`src/rtl/pipe_pkg.sv`:
```
// pipe_pkg: shared pipeline-stage state encoding and zero helper
package pipe_pkg;
  localparam int MAX_W = 256;
  typedef enum logic [1:0] {EMPTY = 2'd0, ONE = 2'd1, FULL = 2'd2} pipe_state_e;
  function automatic logic [MAX_W-1:0] pipe_zero();
    return '0;
  endfunction
endpackage

```
`src/rtl/pipe_stage_elastic.sv`:
```
// pipe_stage_elastic: valid/ready pipeline register, skid-buffered or plain
module pipe_stage_elastic
  import pipe_pkg::*;
#(
  parameter int DATA_W  = 32,
  parameter int CTRL_W  = 4,
  parameter int ELASTIC = 1
) (
  input  logic              clk,
  input  logic              rst_n,
  input  logic              in_valid,
  output logic              in_ready,
  input  logic [DATA_W-1:0] in_data,
  input  logic [CTRL_W-1:0] in_ctrl,
  output logic              out_valid,
  input  logic              out_ready,
  output logic [DATA_W-1:0] out_data,
  output logic [CTRL_W-1:0] out_ctrl,
  input  logic              flush,
  output logic [1:0]        occupancy
);
  logic              xfer_in, xfer_out;
  pipe_state_e       state_q, state_d;
  logic [DATA_W-1:0] main_data_q, main_data_d;
  logic [CTRL_W-1:0] main_ctrl_q, main_ctrl_d;
  assign xfer_in   = in_valid & in_ready;
  assign xfer_out  = out_valid & out_ready;
  assign out_valid = state_q != EMPTY;
  assign out_data  = main_data_q;
  assign out_ctrl  = out_valid ? main_ctrl_q : CTRL_W'(pipe_zero());
  assign occupancy = state_q;
  // state and the output-facing main entry
  always_ff @(posedge clk or negedge rst_n)
    if (!rst_n) begin
      state_q     <= EMPTY;
      main_data_q <= DATA_W'(pipe_zero());
      main_ctrl_q <= CTRL_W'(pipe_zero());
    end else begin
      state_q     <= state_d;
      main_data_q <= main_data_d;
      main_ctrl_q <= main_ctrl_d;
    end
  if (ELASTIC != 0) begin : g_skid
    logic [DATA_W-1:0] skid_data_q, skid_data_d;
    logic [CTRL_W-1:0] skid_ctrl_q, skid_ctrl_d;
    logic              in_ready_q;
    assign in_ready = in_ready_q;
    // EMPTY/ONE/FULL transitions; skid catches the word that arrives under backpressure
    always_comb begin
      state_d     = state_q;
      main_data_d = main_data_q;
      main_ctrl_d = main_ctrl_q;
      skid_data_d = skid_data_q;
      skid_ctrl_d = skid_ctrl_q;
      if (flush) state_d = EMPTY;
      else
        unique case (state_q)
          EMPTY: if (xfer_in) begin
            state_d     = ONE;
            main_data_d = in_data;
            main_ctrl_d = in_ctrl;
          end
          ONE: if (xfer_in && xfer_out) begin
            main_data_d = in_data;
            main_ctrl_d = in_ctrl;
          end else if (xfer_in) begin
            state_d     = FULL;
            skid_data_d = in_data;
            skid_ctrl_d = in_ctrl;
          end else if (xfer_out) state_d = EMPTY;
          FULL: if (xfer_out) begin
            state_d     = ONE;
            main_data_d = skid_data_q;
            main_ctrl_d = skid_ctrl_q;
          end
          default: state_d = EMPTY;
        endcase
    end
    // skid entry and registered ready, which never sees out_ready combinationally
    always_ff @(posedge clk or negedge rst_n)
      if (!rst_n) begin
        skid_data_q <= DATA_W'(pipe_zero());
        skid_ctrl_q <= CTRL_W'(pipe_zero());
        in_ready_q  <= 1'b0;
      end else begin
        skid_data_q <= skid_data_d;
        skid_ctrl_q <= skid_ctrl_d;
        in_ready_q  <= state_d != FULL;
      end
  end else begin : g_reg
    logic en_q;
    assign in_ready = en_q & (out_ready | !out_valid);
    // single register: load on accept, empty on drain without refill
    always_comb begin
      state_d     = flush ? EMPTY : xfer_in ? ONE : xfer_out ? EMPTY : state_q;
      main_data_d = (xfer_in && !flush) ? in_data : main_data_q;
      main_ctrl_d = (xfer_in && !flush) ? in_ctrl : main_ctrl_q;
    end
    // holds ready low until the first edge after reset release
    always_ff @(posedge clk or negedge rst_n)
      if (!rst_n) en_q <= 1'b0;
      else en_q <= 1'b1;
  end
endmodule

```
`config.mk`:
```
export PLATFORM = asap7
export DESIGN_NAME = pipe_stage_elastic
export DESIGN_NICKNAME = d
export VERILOG_FILES = /design/src/rtl/pipe_pkg.sv /design/src/rtl/pipe_stage_elastic.sv
export SDC_FILE = /design/constraint.sdc
export NUM_CORES = 1
export LEC_CHECK = 0
export BUFFER_PORTS_ARGS = -buffer_cell BUFx3_ASAP7_75t_R
export CAP_MARGIN = 0
export CORE_UTILIZATION = 50
export CORNER = WC
export CTS_CLUSTER_SIZE = 12
export DETAILED_ROUTE_END_ITERATION = 16
export PLACE_DENSITY = 0.79
export SLEW_MARGIN = 20
export SYNTH_ARGS = -nofsm -noshare
export SYNTH_HDL_FRONTEND = slang
export SYNTH_SLANG_ARGS = --single-unit
export TNS_END_PERCENT = 30
```
`constraint.sdc`:
```
# times in ps, capacitances in fF
create_clock -name clk -period 873 [get_ports clk]
set_clock_uncertainty 10 [all_clocks]
set_input_delay 43.65 -clock clk [delete_from_list [all_inputs] [get_ports clk]]
set_output_delay 43.65 -clock clk [all_outputs]
set_load 2 [all_outputs]
```
==> results.md, run 1 <==
- The pre-CTS worst setup slack is about 280 ps.
- The first-pass GRT wire length is 1.99 mm.
- The post-route clock period utilization is 69.5%.
- In this run the static leakage power is approximately 730 nW.
- The number of filler instances in the final layout is 623.
- The most common cell in the synthesized netlist is DFFASRHQNx1_ASAP7_75t_R.
- The CTS H-tree depth is 3.
- The M4 usage is 2.38%.
- No sink is reached through more buffers than the 2 on the longest clock path.
- Detailed placement ended at an HPWL of 802 microns.
- The busiest layer in global routing is M2.
- The switching power is 0.0692 mW.
- In the final timing run, aggregate negative setup slack is 0 ps.
- The detailed router finished its first iteration with 88 violations.
- The starting utilization of the core area is roughly half.
- The fraction of post-synthesis cell area in the top cell type by area is 49.2%.
- The final weighted congestion of routability-driven global placement is between 0.5 and 0.6.
- The worst hold slack after final layout is 11.9 ps.
- Each instance of the synthesized netlist takes up on average about 0.14 sq um.
- The post-route netlist has 38.1% of its cells at a drive strength greater than 1.
- The multi-input combinational cell area is approximately 24 sq um.
- The startpoint class of the critical path is a register.
- The run finished with clean final reports.
- For this run, the number of Yosys warnings is 1.
- The worst supply voltage drop on vdd is between 1500 and 2000 uV.
- After detailed placement, the total cell area comes to between 60 and 70 sq um.
- The slew at the pin closest to its max-slew limit is 239 ps.
- The data arrival time of the critical path is 660 ps.
- The number of routed nets with antenna violations is 0.
- The netlist area before placement is slightly below 60 sq um.
- During placement, the flow inserted port buffers numbering 80.
- The worst setup slack after layout is 266 ps.
- In this run the count of I/O pins placed on the die edge is 81.
- The total count of max-transition violations in the final report is 0.
- The internal power contribution is 0.166 mW.
- The number of detailed-routing iterations run before antenna repair is 4.
- Among all flip-flop cells after synthesis, the most frequent one is DFFASRHQNx1_ASAP7_75t_R.
- The category of the worst setup path capture point is a register.
- The overall overflow remaining after global route is 0.
- The die covers 163 sq um.
- The die span in x is between 10 and 15 microns.
- Setup violations remaining at the end of the flow were counted as 0.
- The count of buffers added by post-CTS timing repair for setup is 0.
- The worst pin sits at a relative slew slack of 25.5%.
- For this design, the CTS-stage hold fixing added 43 buffers.
- The cell count after synthesis is about 420.
- The number of distinct library cell variants in the gate-level netlist after synthesis is 25.
- The total wire length after detailed routing is around 1.2 mm.
- Buffers inserted during clock tree synthesis total 9.
- The maximum fanout along the worst path is 24.
- The sequential cells in the finished layout cover a total of 28.4 sq um.
- The required time at the worst-slack endpoint is 926 ps.
- After synthesis, flip-flops and latches occupy 49.2% of the total area.
- The fraction of M3 tracks used by global routing is about a fifth.
- The DRC violation count after routing is 0.
- The cell type with the highest aggregate area in the netlist is DFFASRHQNx1_ASAP7_75t_R.
- The design area is 73.8 sq um.
- The CTS clock-pin slew for the worst setup and hold paths is 33 ps.
- The total of flip-flops plus latches after synthesis is 75.
- Post-CTS repair changed the size of 0 cells.
- The core area is around 110 sq um.
- The clock sink count is 75.
- The worst setup slack for register-to-register paths is 266 ps.
- The tool flagged a number of max-cap violations equal to 0.
- The tree is rooted in a BUFx4_ASAP7_75t_R.
- The maximum number of pins on one net before global-route repair is 39.
- Setup repair after global routing left no endpoint under its margin.
- The post-synthesis async set-or-reset flop share is 100%.
- The final number of hold-violating endpoints was 0.
- From bottom edge to top edge, the die measures between 10 and 15 microns.
- For this run, the total global-route usage over all layers was measured as 9.31%.
- Net switching is 29.3% of the power.
- The sequential cell fraction of total power is 44.6%.
- The post-detailed-route wirelength per cell is 1.75 microns.
- The worst min-delay path class is in -> async.
- The TritonCTS clock tree is done.
- 0 antenna diodes ended up in the layout.
- The worst setup path is of the reg -> reg kind.
- The clock period could shrink to roughly 610 ps.
- Of the total power, the clock network draws 24.5%.
- The mean number of vias per cell is 6.23.
- The power density normalized to cell area is 3190 mW/mm^2.
- The maximum operating frequency is 1650 MHz.
- The commonest cells after synthesis are 75 x DFFASRHQNx1_ASAP7_75t_R, 73 x INVx1_ASAP7_75t_R, 72 x AO21x1_ASAP7_75t_R.
- The number of standard-cell rows in the floorplan is 39.
- Yosys attributes the largest share of cell area to DFFASRHQNx1_ASAP7_75t_R 49%, AO21x1_ASAP7_75t_R 11%, OA22x2_ASAP7_75t_R 9.1%, NAND2x1_ASAP7_75t_R 5.8%, AND3x1_ASAP7_75t_R 5.6%.
- Clock latency on the worst-skew pair, taken at its later pin, is 90 ps.
- The detailed router placed between 4000 and 5000 vias in this run.
- At the end of the flow, the number of nets in the layout was 648.
- Compared with the post-synthesis result, the final layout area differs by 27.8%.
- Global routing used 20.3% of the available M2 tracks.
- The share of total power dissipated in combinational logic is between 30% and 40%.
- The number of global-route vias before repair is 4226.
[sequential cells by signal, summed over array words and instances (netlist names)]
| name | cells |
|---|---|
| g_skid.skid_ctrl_q | 4 |
| g_skid.skid_data_q | 32 |
| occupancy | 2 |
| in_ready | 1 |
| out_data | 32 |
| main_ctrl_q | 4 |
[path summary, 6_finish.rpt]
| path | startpoint | endpoint | cells after the start |
|---|---|---|---|
| max reg2reg | occupancy[0]$_DFF_PN0_ | main_ctrl_q[2]$_DFFE_PN0P_ | 6 |
| max | occupancy[0]$_DFF_PN0_ | main_ctrl_q[2]$_DFFE_PN0P_ | 6 |
| min in group clk | in_data[21] | g_skid.skid_data_q[21]$_DFFE_PN0P_ | 4 |
| min reg2reg | g_skid.skid_data_q[12]$_DFFE_PN0P_ | g_skid.skid_data_q[12]$_DFFE_PN0P_ | 2 |
| min | rst_n | g_skid.skid_data_q[16]$_DFFE_PN0P_ | 4 |
| max in group asynchronous | rst_n | g_skid.skid_data_q[8]$_DFFE_PN0P_ | 5 |
[logic make-up after synthesis]
group | count (synthesis) | share of synthesized area, %
flip-flops | 75 | 49.2
other | 1 | 0.0757
AND/OR/NAND/NOR | 123 | 19.2
AO/OA/AOI/OAI | 115 | 21.5
buffers and inverters | 105 | 10.0
[critical path, cell delays in order (launching register included)]
cell and delay [ps]:
DFFASRHQNx1_ASAP7_75t_R 181, AND2x4_ASAP7_75t_R 66, INVx4_ASAP7_75t_R 13, OR3x1_ASAP7_75t_R 61
AOI21x1_ASAP7_75t_R 76, BUFx2_ASAP7_75t_R 109, OA22x2_ASAP7_75t_R 56
[power groups by stage]
stage | Combinational (mW) | Clock (mW) | Sequential, mW
finish | 0.0728 | 0.0578 | 0.105
global placement | 0.0688 | 0 | 0.107
floorplan | 0.0497 | 0 | 0.105
detailed placement | 0.0699 | 0 | 0.107
global route | 0.0768 | 0.0609 | 0.106
CTS | 0.0730 | 0.0579 | 0.105
[metrics by stage]
stage                     std cells  util, %  power [mW]
after floorplan                 493        -       0.155
after detailed placement        630     61.0       0.177
after global placement          628     60.8       0.176
after global routing            690     65.6       0.244
final                           690     65.6       0.236
after CTS                       689     65.5       0.236
[layout by cell type, fill, tap and decap left out, drive strengths merged]
cell type / synthesis / routed
AND2: 37 / 37
AND3: 37 / 37
AND5: 1 / 1
AO21: 72 / 72
AO31: 1 / 1
AOI21: 1 / 1
BUF: 29 / 148
DFFASRHQN: 75 / 75
INV: 76 / 76
NAND2: 38 / 38
NOR2: 5 / 5
OA21: 3 / 3
OA211: 1 / 1
OA22: 36 / 36
OAI21: 1 / 1
OR2: 1 / 1
OR3: 2 / 2
OR4: 1 / 1
OR5: 1 / 1
TIEHI: 1 / 75
[routing by layer]
layer / share of wire, % / wire length [microns]
M2: 35 / 419
M6: 0 / 0
M4: 11 / 129
M5: 3.3 / 40
M7: 0 / 0
M3: 51 / 618
[cell type report]
class,instances,area share [%]
flip-flops and latches,75,38.5
well taps,78,3.08
multi-input cells,238,31.8
clock buffers,16,2.67
repair buffers,132,14.8
tie cells,75,4.44
inverters,76,4.64
No activity file was read; power rests on OpenSTA's default activity.
==> run 2, diff against run 1 <==
==> constraint.sdc (replaced) <==
# times in ps, capacitances in fF
create_clock -name clk -period 580 [get_ports clk]
set_clock_uncertainty 10 [all_clocks]
set_input_delay 29 -clock clk [delete_from_list [all_inputs] [get_ports clk]]
set_output_delay 29 -clock clk [all_outputs]
set_load 2 [all_outputs]
==> results.md, run 2 (synthesized netlist as in run 1, its figures left out) <==
- The count of buffers inserted at the top-level ports was 80 (unchanged).
- The die span in x was 12.7 microns (unchanged).
- The smallest clock period supported by the final layout is computed as 480 ps.
- The core area came to 113 sq um (unchanged).
- The overall die area was 163 sq um (unchanged).
- The fraction of layout cells with a size suffix above 1 is 38.5% (+0.40 points).
- The cell sitting at the root of the clock tree is a BUFx4_ASAP7_75t_R.
- TritonCTS built the clock tree.
- The total count of max-transition violations in the final report came to 0 (unchanged).
- The worst setup slack after layout was 100 ps (-167 ps).
- The clock latency reported for the late side of the worst-skew pair came to 92 ps (+2 ps).
- The number of nets in the final layout is 653 (+0.77%).
- The worst hold path belongs to the class in -> async.
- The HPWL after detailed placement is 750 microns (-6.5%).
- The largest individual stage delay along the critical path comes from the cell DFFASRHQNx1_ASAP7_75t_R.
- The CTS H-tree depth came to 3 (unchanged).
- The leakage power was 731 nW (+0.17%).
- The share of power burned in combinational logic is 31.6% (+0.7 points).
- The number of ports placed on the die boundary is 81 (unchanged).
- The overall overflow remaining after global route is 0 (unchanged).
- The final weighted congestion of routability-driven global placement is 0.527 (-1.6%).
- The fraction of the core area covered by cells at the end of the flow is 65.7% (+0.14 points).
- The chip height came to 12.7 microns (unchanged).
- The switching power as a share of total power is 29.9% (+0.51 points).
- The CTS clock-pin slew for the worst setup and hold paths is 36 ps (+3 ps).
- The maximum number of pins on one net before global-route repair came to 51 (+31%).
- The max-cap check violation count is 0 (unchanged).
- The DRC violation count after routing is 0 (unchanged).
- The accumulated negative setup slack is 0 ps (unchanged).
- The maximum fanout along the worst path is 37 (+54%).
- The number of buffers inserted by hold repair at cts is 43 (unchanged).
- Leaving out fill and tap cells, the most frequent cell in the layout is BUFx3_ASAP7_75t_R.
- The category of the worst setup path capture point is an output pin.
- The worst hold slack after final layout is 2.68 ps (-9.20 ps).
- The clock sink count was 75 (unchanged).
- The total via count after detailed routing is 4317 (+0.47%).
- The number of buffer and inverter instances along the worst setup path came to 3 (+1).
- The worst path uses about 83% of the clock period.
- The number of buffers created by CTS was 9 (unchanged).
- The total wire length after detailed routing is 1.19 mm (-1.7%).
- The worst register-to-register path begins at occupancy[1]$_DFF_PN0_.
- The worst-case reg-to-reg path depth was 5 (-1).
- The DRC violation total after the first TritonRoute iteration is 127 (+44%).
- The first-pass GRT wire length is 1.96 mm (-1.2%).
- The endpoint identified for the worst register-to-register timing path is out_data[15]$_DFFE_PN0P_.
- The number of standard-cell rows in the floorplan is 39 (unchanged).
- The required time at the worst-slack endpoint is 541 ps (-385 ps).
- The setup violation total in the final timing report came to 0 (unchanged).
- The data arrival time of the critical path is 441 ps (-218 ps).
- Traced cell by cell, the critical path runs through INVx2 -> BUFx2 -> BUFx3.
- The final number of hold-violating endpoints is 0 (unchanged).
- The power density normalized to cell area is 4710 mW/mm^2 (+47%).
- The number of buffers on the longest clock path was 2 (unchanged).
- The overall track demand over capacity in global routing is 9.25% (-0.057 points).
- In the layout the commonest cells are 83 x BUFx3_ASAP7_75t_R, 75 x DFFASRHQNx1_ASAP7_75t_R, 75 x TIEHIx1_ASAP7_75t_R.
- The layout overhead on the synthesized area is 28.1%.
- The number of inserted diodes was 0 (unchanged).
- The total length of routed M4 wires came to 137 microns (+6.2%).
- The pre-CTS worst setup slack is 114 ps (-162 ps).
- Setup repair after global routing left no endpoint under its margin.
- The worst supply voltage drop on vdd came to 2100 uV (+14%).
- The sum of routed wire segments on M2 came to 420 microns (+0.24%).
- The number of filler instances in the final layout was 615 (-1.3%).
- The sequential cell fraction of total power is 45.3% (+0.7 points).
- In this design, the largest share of critical-path delay is due to buffers and inverters.
- The run finished with clean final reports.
- The relative max-transition margin was 27.8% (+2.3 points).
- The M3 routed wirelength is 579 microns (-6.3%).
- The number of detailed-routing iterations run before antenna repair is 3 (-1).
- The post-detailed-route wirelength per cell is 1.71 microns (-2.3%).
- The relative contribution of the clock network to total power was 23.1% (-1.4 points).
- The slew at the pin closest to its max-slew limit is 231 ps (-7.35 ps).
- STA classifies the critical path startpoint as a register.
- The starting utilization of the core area is 51.3% (unchanged).
- In this run the worst setup path begins at occupancy[1]$_DFF_PN0_.
- The highest cell delay on the worst timing path came to 127 ps (-54 ps).
- The number of routed nets with antenna violations is 0 (unchanged).
- The internal power contribution is 0.244 mW (+47%).
- The number of global-route vias before repair was 4224 (-0.047%).
- The mean number of vias per cell is 6.22 (-0.11%).
- The maximum operating frequency is 2080 MHz.
- The type of the worst setup path is reg -> out.
- The worst setup slack for register-to-register paths is 103 ps (-163 ps).
- The count of buffers added by post-CTS timing repair for setup is 0 (unchanged).
- The switching power was 0.104 mW (+50%).
run 2: how the worst max path moves through the flow:
stage	endpoint	slack, ps	cells past startpoint
6_report	occupancy[1]	100	3
5_1_grt	occupancy[1]	85	3
4_1_cts	occupancy[1]	101	3
3_5_place_dp	out_data[7]$_DFFE_PN0P_	114	5
3_3_place_gp	out_data[12]$_DFFE_PN0P_	123	5
2_1_floorplan	main_ctrl_q[0]$_DFFE_PN0P_	171	6
run 2: per-stage QoR:
stage | total power, mW | cell area, sq um | std cells
after global placement | 0.264 | 68.5 | 630
after detailed placement | 0.266 | 68.5 | 630
after floorplan | 0.233 | 61.0 | 493
final | 0.348 | 74.0 | 694
after CTS | 0.349 | 73.5 | 688
after global routing | 0.360 | 74.0 | 694
run 2: final cells by class:
| class | instances | area [sq um] | share of cell area (%) |
|---|---|---|---|
| clock inverters | 1 | 0.0729 | 0.0985 |
| well taps | 78 | 2.27 | 3.07 |
| inverters | 76 | 3.43 | 4.63 |
| flip-flops and latches | 75 | 28.4 | 38.4 |
| multi-input cells | 238 | 23.5 | 31.8 |
| clock buffers | 14 | 1.69 | 2.29 |
| repair buffers | 137 | 11.3 | 15.3 |
| tie cells | 75 | 3.28 | 4.43 |
run 2: metal layers:
metal	part of all wire, %	GRT usage (%)	vias to the layer above
M6	0	0	0
M3	49	18.4	317
M4	12	2.21	56
M5	4.2	3.64	0
M7	0	0	-
M2	35	21.4	2280
M1	-	-	1664
run 2: power groups by stage:
stage / logic, mW / registers, mW / clock network (mW)
floorplan: 0.0746 / 0.159 / 0
global placement: 0.104 / 0.160 / 0
detailed placement: 0.105 / 0.161 / 0
CTS: 0.110 / 0.158 / 0.0812
global route: 0.116 / 0.159 / 0.0844
finish: 0.110 / 0.158 / 0.0805
run 2: worst reg2reg max path, stage by stage, from the launching register on:
cell and delay (ps):
DFFASRHQNx1_ASAP7_75t_R 127, AND2x4_ASAP7_75t_R 56, INVx4_ASAP7_75t_R 13, OR3x1_ASAP7_75t_R 40, AO31x2_ASAP7_75t_R 119, OA22x2_ASAP7_75t_R 82
